### src/rtl/mem_stage.sv
// Memory stage: picks the highest ready load/store slot, runs one bus transaction, then stamps the slot.
// Latency: store 3 cycles, load 4 cycles minimum; mem_req holds until mem_gnt, WAIT holds until mem_rvalid.
module mem_stage #(
  parameter int NSLOT  = 8,
  parameter int INSN_W = 88,
  parameter int AW     = 32
) (
  input  logic                    clk,
  input  logic                    rst_n,
  input  logic [3*NSLOT-1:0]      reg_start_flat,
  input  logic [INSN_W*NSLOT-1:0] reg_out_flat,
  output logic [3*NSLOT-1:0]      stamp_flat,
  output logic [NSLOT-1:0]        stamp_in,
  output logic [4:0]              reg_search_out10,
  input  logic [31:0]             reg_out10,
  output logic [4:0]              reg_search_out11,
  input  logic [31:0]             reg_out11,
  output logic [4:0]              reg_search_in10,
  output logic [31:0]             reg_in10,
  output logic                    reg_in10_start,
  output logic                    mem_req,
  output logic                    mem_we,
  output logic [AW-1:0]           mem_addr,
  output logic [3:0]              mem_be,
  output logic [31:0]             mem_wdata,
  input  logic                    mem_gnt,
  input  logic                    mem_rvalid,
  input  logic [31:0]             mem_rdata,
  output logic                    busy,
  output logic                    err
);
  localparam int IDXW = (NSLOT > 1) ? $clog2(NSLOT) : 1;

  localparam logic [1:0] IDLE = 2'd0;
  localparam logic [1:0] REQ  = 2'd1;
  localparam logic [1:0] WAIT = 2'd2;
  localparam logic [1:0] DONE = 2'd3;

  localparam logic [5:0] OP_LW = 6'b001010;
  localparam logic [5:0] OP_SW = 6'b001011;
  localparam logic [5:0] OP_LB = 6'b001100;
  localparam logic [5:0] OP_SB = 6'b001101;

  logic [1:0]        state_q, state_d;
  logic [IDXW-1:0]   idx_q, sel;
  logic              found;
  logic [INSN_W-1:0] sel_slot;
  logic [5:0]        sel_op, op_i;
  logic [15:0]       sel_imm;
  logic              sel_load, sel_byte, sel_mis;
  logic [AW-1:0]     addr_calc;
  logic [3:0]        be_calc;
  logic [31:0]       wdata_calc;
  logic              load_q, byte_q, mis_q;
  logic [4:0]        rd_q;
  logic [2:0]        st_q;
  logic [AW-1:0]     addr_q;
  logic [3:0]        be_q;
  logic [31:0]       wdata_q, result_q;
  logic [7:0]        rbyte;
  logic              unused_bits;

  // Highest-indexed eligible slot wins because later iterations overwrite earlier ones.
  always_comb begin
    found = 1'b0;
    sel   = '0;
    op_i  = '0;
    for (int i = 0; i < NSLOT; i++) begin
      op_i = reg_out_flat[i*INSN_W+82 +: 6];
      if ((op_i == OP_LW || op_i == OP_SW || op_i == OP_LB || op_i == OP_SB) &&
          reg_start_flat[i*3 +: 3] == 3'b010) begin
        found = 1'b1;
        sel   = IDXW'(i);
      end
    end
  end

  assign sel_slot         = reg_out_flat[sel*INSN_W +: INSN_W];
  assign sel_op           = sel_slot[87:82];
  assign sel_imm          = sel_slot[66:51];
  assign reg_search_out10 = sel_slot[81:77];
  assign reg_search_out11 = sel_slot[71:67];
  assign sel_load         = (sel_op == OP_LW) || (sel_op == OP_LB);
  assign sel_byte         = (sel_op == OP_LB) || (sel_op == OP_SB);
  assign addr_calc        = sel_byte ? AW'(reg_out10)
                                     : AW'(reg_out10) + {{(AW-16){sel_imm[15]}}, sel_imm};
  assign sel_mis          = !sel_byte && (addr_calc[1:0] != 2'b00);
  assign be_calc          = sel_byte ? (4'b0001 << addr_calc[1:0]) : 4'b1111;
  assign wdata_calc       = sel_byte ? {4{reg_out11[7:0]}} : reg_out11;
  assign unused_bits      = ^{reg_out_flat, sel_slot};

  always_comb begin
    state_d = state_q;
    case (state_q)
      IDLE:    if (found) state_d = sel_mis ? DONE : REQ;
      REQ:     if (mem_gnt) state_d = load_q ? WAIT : DONE;
      WAIT:    if (mem_rvalid) state_d = DONE;
      default: state_d = IDLE;
    endcase
  end

  assign rbyte = mem_rdata[addr_q[1:0]*8 +: 8];

  always_ff @(posedge clk or negedge rst_n) begin
    if (!rst_n) begin
      state_q  <= IDLE;
      idx_q    <= '0;
      load_q   <= 1'b0;
      byte_q   <= 1'b0;
      mis_q    <= 1'b0;
      rd_q     <= '0;
      st_q     <= '0;
      addr_q   <= '0;
      be_q     <= '0;
      wdata_q  <= '0;
      result_q <= '0;
    end else begin
      state_q <= state_d;
      if (state_q == IDLE && found) begin
        idx_q   <= sel;
        load_q  <= sel_load;
        byte_q  <= sel_byte;
        mis_q   <= sel_mis;
        rd_q    <= reg_search_out11;
        st_q    <= reg_start_flat[sel*3 +: 3];
        addr_q  <= addr_calc;
        be_q    <= be_calc;
        wdata_q <= wdata_calc;
      end
      if (state_q == WAIT && mem_rvalid)
        result_q <= byte_q ? {{24{rbyte[7]}}, rbyte} : mem_rdata;
    end
  end

  assign busy            = (state_q != IDLE);
  assign mem_req         = (state_q == REQ);
  assign mem_we          = (state_q == REQ) && !load_q;
  assign mem_addr        = addr_q;
  assign mem_be          = be_q;
  assign mem_wdata       = wdata_q;
  assign err             = (state_q == DONE) && mis_q;
  assign reg_in10_start  = (state_q == DONE) && load_q && !mis_q;
  assign reg_in10        = result_q;
  assign reg_search_in10 = rd_q;
  assign stamp_in        = (state_q == DONE) ? (NSLOT'(1) << idx_q) : '0;

  always_comb begin
    stamp_flat = '0;
    if (state_q == DONE)
      stamp_flat[idx_q*3 +: 3] = mis_q ? 3'b111 : {st_q[2], 1'b1, st_q[0]};
  end
endmodule

### config.mk
export PLATFORM = ihp-sg13g2
export DESIGN_NAME = mem_stage
export DESIGN_NICKNAME = d
export VERILOG_FILES = /design/src/rtl/mem_stage.sv
export SDC_FILE = /design/constraint.sdc
export NUM_CORES = 1
export LEC_CHECK = 0
export BUFFER_PORTS_ARGS = -buffer_cell sg13g2_buf_2
export CORE_AREA = 24 24 312 315
export CTS_BUF_LIST = sg13g2_buf_16
export DETAILED_ROUTE_END_ITERATION = 10
export DIE_AREA = 0 0 336 339
export GPL_TIMING_DRIVEN = 0
export PLACE_DENSITY = 0.48
export RECOVER_POWER = 100
export SYNTH_ARGS = -nofsm -noshare
export SYNTH_HDL_FRONTEND = slang
export SYNTH_SLANG_ARGS = --single-unit
### constraint.sdc
create_clock -name clk -period 10.68 [get_ports clk]
set_input_delay 2.136 -clock clk [delete_from_list [all_inputs] [get_ports clk]]
set_output_delay 2.136 -clock clk [all_outputs]
set_load 0.1 [all_outputs]
== Word-level counts from Yosys, hierarchy flattened ==
Index checks and enable logic that the tools add are counted.

* Register bits: 116
* Bits of input ports: 828
* Logic and storage cells: 149
* Output and inout port bits: 152

* Equal/unequal tests: 49
* Add/sub/neg operators: 2
* Bitwise gates (word level): 1
* Multipliers: 3
* Multiplexer cells: 28
* Reduce and logical (&&, ||, !) cells: 48
* Shifts and indexed selects: 7

{| class="wikitable"
|+ Operators by type and width
! operator !! number
|-
| 704-bit by 11-bit variable part select with 88-bit output || 1
|-
| 6-bit by 4-bit equality test with 1-bit output, second input constant || 35
|-
| 32-bit 2-to-1 mux || 3
|-
| 5-bit negation with 34-bit output || 1
|-
| 3-bit by 34-bit variable shift with 24-bit output, first input constant || 1
|-
| 3-bit by 34-bit variable part select with 24-bit output || 1
|-
| 32-bit adder || 1
|-
| 32-bit by 6-bit variable part select with 8-bit output || 1
|-
| 1-bit logical OR || 26
|-
| 24-bit AND || 1
|-
| 3-bit by 2-bit equality test with 1-bit output, second input constant || 8
|-
| 24-bit 2-to-1 mux || 1
|-
| 24-bit by 6-bit variable part select with 3-bit output || 1
|-
| 3-bit 2-to-1 mux || 7
|-
| 1-bit logical AND || 15
|-
| 3-bit by 2-bit multiplier with 5-bit output, second input constant || 2
|-
| 1-bit 2-to-1 mux || 10
|-
| 2-bit 2-to-1 mux || 4
|-
| 8-bit 2-to-1 mux || 1
|-
| 1-bit by 3-bit << shifter with 8-bit output, first input constant || 1
|-
| 3-bit by 4-bit multiplier with 7-bit output, second input constant || 1
|-
| 2-bit case mux with 3 select lines || 1
|-
| 2-bit equality test, second input constant || 2
|-
| 4-bit 2-to-1 mux || 1
|-
| 8 further kinds || 12
|}

== Longest topological paths before layout ==
* Depth after elaboration: 22
* Gate-level depth with buffers: 25
* Depth with buffers taken out: 18

== Least setup slack after synthesis ==
No wires, ideal clock.

* Path type: input to output
* Start point: input port reg_out_flat[700]
* End point: output port reg_search_out10[0]
* Buffers on the path: 6
* Stages on the path: 11
* Setup slack: 3905 ps
* Arrival: 4639 ps
* Data required time: 8544 ps
* Cell sequence: xor2_1 > and4_1 > buf_4 > nor4_1 > buf_2 > buf_2 > buf_2 > buf_1 > buf_1 > mux4_1 > mux2_1

* Longest elaborated chain between the ends: 8
* Elaborated cells between the ends (all ways): 11
* Those cells by class: mul (1); eq/ne (4); shift (1); mux (1); reduce/logical (4)

{| class="wikitable"
|+ RTL lines
! what !! line !! RTL
|-
| start: declaration || 11 || <nowiki>input logic [INSN_W*NSLOT-1:0] reg_out_flat,</nowiki>
|-
| 6-bit by 4-bit equality test with 1-bit output || 70 || <nowiki>if ((op_i == OP_LW || op_i == OP_SW || op_i == OP_LB || op_i == OP_SB) &&</nowiki>
|-
| 1-bit logical OR (2 in a row) || 70 ||
|-
| 1-bit logical OR * || 70 ||
|-
| 1-bit logical AND * || 70 ||
|-
| 3-bit 2-to-1 mux * || 70 ||
|-
| 3-bit by 4-bit multiplier with 7-bit output * || 78 || <nowiki>assign sel_slot = reg_out_flat[sel*INSN_W +: INSN_W];</nowiki>
|-
| 704-bit by 11-bit variable part select with 88-bit output * || 78 ||
|-
| end: declaration || 14 || <nowiki>output logic [4:0] reg_search_out10,</nowiki>
|}

Every way passes the cells marked *; elsewhere a longest branch is shown, timed or not.

== Final worst setup path ==
* Start point: input port reg_out_flat[612]
* End point: output port reg_search_out10[2]

* Longest elaborated chain between the ends: 9
* Elaborated cells between the ends (all ways): 12
* Those cells by class: mul (1); eq/ne (4); shift (1); mux (2); reduce/logical (4)

{| class="wikitable"
|+ RTL lines
! what !! line
|-
| 6-bit by 4-bit equality test with 1-bit output || 70
|-
| 1-bit logical OR (2 in a row) || 70
|-
| 1-bit logical OR * || 70
|-
| 1-bit logical AND * || 70
|-
| 3-bit 2-to-1 mux * (2 in a row) || 70
|-
| 3-bit by 4-bit multiplier with 7-bit output * || 78
|-
| 704-bit by 11-bit variable part select with 88-bit output * || 78
|}

Marked as above.

==> impl_metrics.json <==
{
  "syn_avg_cell_area_um2": 14.99,
  "h-tree-depth": 5,
  "max-vdd-ir-drop_mv": 2.988,
  "finalHoldViolCount": 0,
  "synth_xor_area_share_pct": 3.725,
  "die_y_um": 339,
  "setup_violations": 0,
  "synthSimpleGateAreaFrac_pct": 21.90,
  "regArea_mm2": 0.005634,
  "critPathLaunchType": "input pin",
  "fmax_mhz": 117.8,
  "syn-num-nets": 1946,
  "dp_hpwl_um": 71970,
  "portBuffers": 524,
  "path_class": "in -> out",
  "drive_gt1_share_pct": 26.09,
  "cts_resized": 0,
  "p_leak_nw": 3802,
  "areaGrowthSynthToFinish_pct": 43.37,
  "clkSinkCount": 115,
  "required_ns": 8.54,
  "die_width_um": 336,
  "slew_violations": 0,
  "drv_fanout": 1,
  "dr.pass1.iters": 5,
  "grt_pass1_vias": 12180,
  "dpl_cell_area_mm2": 0.02210,
  "antenna_found_initial": 0,
  "skew_ns": 0.01020,
  "yosys-top-cells-area": "dfrbpq_1, mux4_1, o21ai_1, nand2_1, mux2_1",
  "min_path_type": "reg -> reg",
  "ys.flop_type": "dfrbpq_1",
  "max-clock-path-buffers": 3,
  "outcome": "finished, violations left",
  "fp.dieArea_mm2": 0.1139,
  "drv_cap": 0,
  "num_io_pins": 980,
  "crit_fanout": 8,
  "yosys_warnings": 1,
  "dr.first_iter.drc_count": 453,
  "vias": 10970,
  "worst_ep_arrival_time_ns": 6.35,
  "cts.clk_slew.worst_paths_ns": 0.02,
  "overflow": 0,
  "synth_commonest_cells": "nand2_1, o21ai_1, dfrbpq_1, a21oi_1, buf_1",
  "nets": 2603,
  "worst_pin_slew_ns": 0.5148,
  "finish.utilization_pct": 29.04,
  "p_seq_share_pct": 29.8,
  "antennaDiodeCount": 0,
  "tap_cells": 0,
  "ys_types": 42,
  "vias_per_cell": 6.144,
  "fill_cells": 5755,
  "routabilityCongestion": 0.6980,
  "grt_pass1_wl_um": 109600,
  "power_frac_comb_pct": 40.3,
  "synth_comb_area_leader": "simple AND/OR/NAND/NOR gates",
  "coreArea_mm2": 0.08274,
  "tns_ns": 0,
  "multi_input_area_mm2": 0.009703,
  "dp.cells": 1724,
  "drt-total-wl_um": 81540,
  "synth-compound-area-share_pct": 17.35,
  "grt_max_degree": 17,
  "cts_setup_buffers": 0,
  "start_util_pct": 20.25,
  "yosysMostFrequentCell": "nand2_1",
  "syn_area_mm2": 0.01676,
  "p_int_w": 0.001754,
  "wl_per_cell_um": 45.65,
  "ant_nets": 0,
  "power.density_mw_per_mm2": 125.5,
  "cts-root-buf": "buf_16",
  "synth_seq_cells": 115,
  "clockPowerShare_pct": 29.9,
  "violations": "max-fanout violations",
  "hold_buffers": 0,
  "switchingPower_w": 0.001258,
  "netlist.area_leader.share_pct": 33.62,
  "period_needed_ns": 8.487,
  "clk_latency_ns": 0.29,
  "yosys-mux-area-fraction_pct": 14.99,
  "yosysSeqAreaShare_pct": 33.62,
  "drc_errors": 0,
  "rsz0062_at_grt": "no",
  "period_share_pct": 79.47,
  "end_kind": "output pin",
  "slew_headroom_pct": 79.47,
  "tritoncts": "done",
  "p_total_w": 0.003016,
  "fin_cells": 1786,
  "synth_cells": 1118,
  "grtUsageTotal_pct": 9.094,
  "num_rows": 76,
  "cts_buffers": 49,
  "final_area_mm2": 0.02402,
  "swShare_pct": 41.71,
  "yosysTopAreaCell": "dfrbpq_1"
}
[registers in the layout, indices dropped and copies added, names as in the netlist]
name             count
byte_q               1
idx_q                3
load_q               1
mem_addr            32
mem_be               4
mem_wdata           32
mis_q                1
reg_in10            32
reg_search_in10      5
st_q                 2
state_q              2
[logic make-up after synthesis]
group | after synthesis
xor gates and xnor gates | 43
DFF | 115
AOI/OAI and AO/OA | 291
and+or+nand+nor | 417
buffers and inverters | 160
muxes | 92
[power groups by stage]
stage          Sequential (W)  Clock (W)  Combinational (W)
2_1_floorplan         0.00147          0           0.000344
3_3_place_gp         0.000904          0            0.00125
3_5_place_dp         0.000905          0            0.00127
4_1_cts              0.000903   0.000905            0.00127
5_1_grt              0.000915   0.000930            0.00129
6_report             0.000899   0.000901            0.00122
[final cells by class]
class	instances	share of cell area, %
Clock buffer	49	9.252
Clock inverter	13	0.2946
Sequential cell	115	23.45
Multi-Input combinational cell	843	40.39
Inverter	50	1.140
Buffer	110	4.373
Timing Repair Buffer	606	21.10
[layout by cell type (no fill, tap or decap), types with 3 or more instances in the layout]
cell type	n
or2_1	6
a22oi_1	24
xor2_1	14
dfrbpq_1	115
o21ai_1	130
mux4_1	42
mux2_1	48
nand2_1	135
buf_2	375
nand3b_1	10
or3_1	8
a21oi_1	90
nand4_1	25
nor2_1	65
inv_1	62
a21o_1	20
xnor2_1	29
a21oi_2	3
nor4_1	5
and4_1	7
a221oi_1	22
nand2b_1	21
and2_1	32
buf_8	9
buf_4	13
and3_1	6
buf_16	49
nand3_1	42
nor2b_1	21
buf_1	319
nor3_1	20
[metal layers]
metal   vias up  track usage (%)  wire length (µm)
Metal5        -                0                74
Metal3      166            18.11             45450
Metal1     5426                -                 -
Metal2     5372            18.03             34990
Metal4       10          0.08117              1027
[critical path: stages]
cell and delay, ns:
buf_1 0.09, xor2_1 0.14, and4_2 0.14, buf_1 0.15, nor4_1 0.25, buf_1 0.17
buf_1 0.26, buf_1 0.21, buf_1 0.34, buf_1 0.22, buf_1 0.34, buf_1 0.22
buf_1 0.34, buf_1 0.21, buf_1 0.36, mux4_1 0.32, mux2_1 0.13, buf_1 0.31
[through the flow]
| step | hold slack [ns] | setup slack, ns |
|---|---|---|
| floorplan | 0.2569 | 3.905 |
| global placement | 0.2657 | 3.313 |
| detailed placement | 0.2673 | 2.517 |
| CTS | 0.2748 | 2.506 |
| global route | 0.2851 | 2.025 |
| finish | 0.2729 | 2.193 |
[final timing paths]
check / endpoint / slack, ns / depth (start not counted) / start
worst max-delay path: reg_search_out10[2] / 2.19 / 18 / reg_out_flat[612]
worst min-delay path: st_q[0] / 0.27 / 1 / st_q[0]
worst max register to register: reg_search_in10[4] / 8.81 / 9 / state_q[1]
worst min register to register: st_q[0] / 0.27 / 1 / st_q[0]
max in group asynchronous: mem_addr[2] / 7.47 / 5 / rst_n
min in group asynchronous: mem_wdata[19] / 2.26 / 2 / rst_n
(Power assumes the default switching activity.)
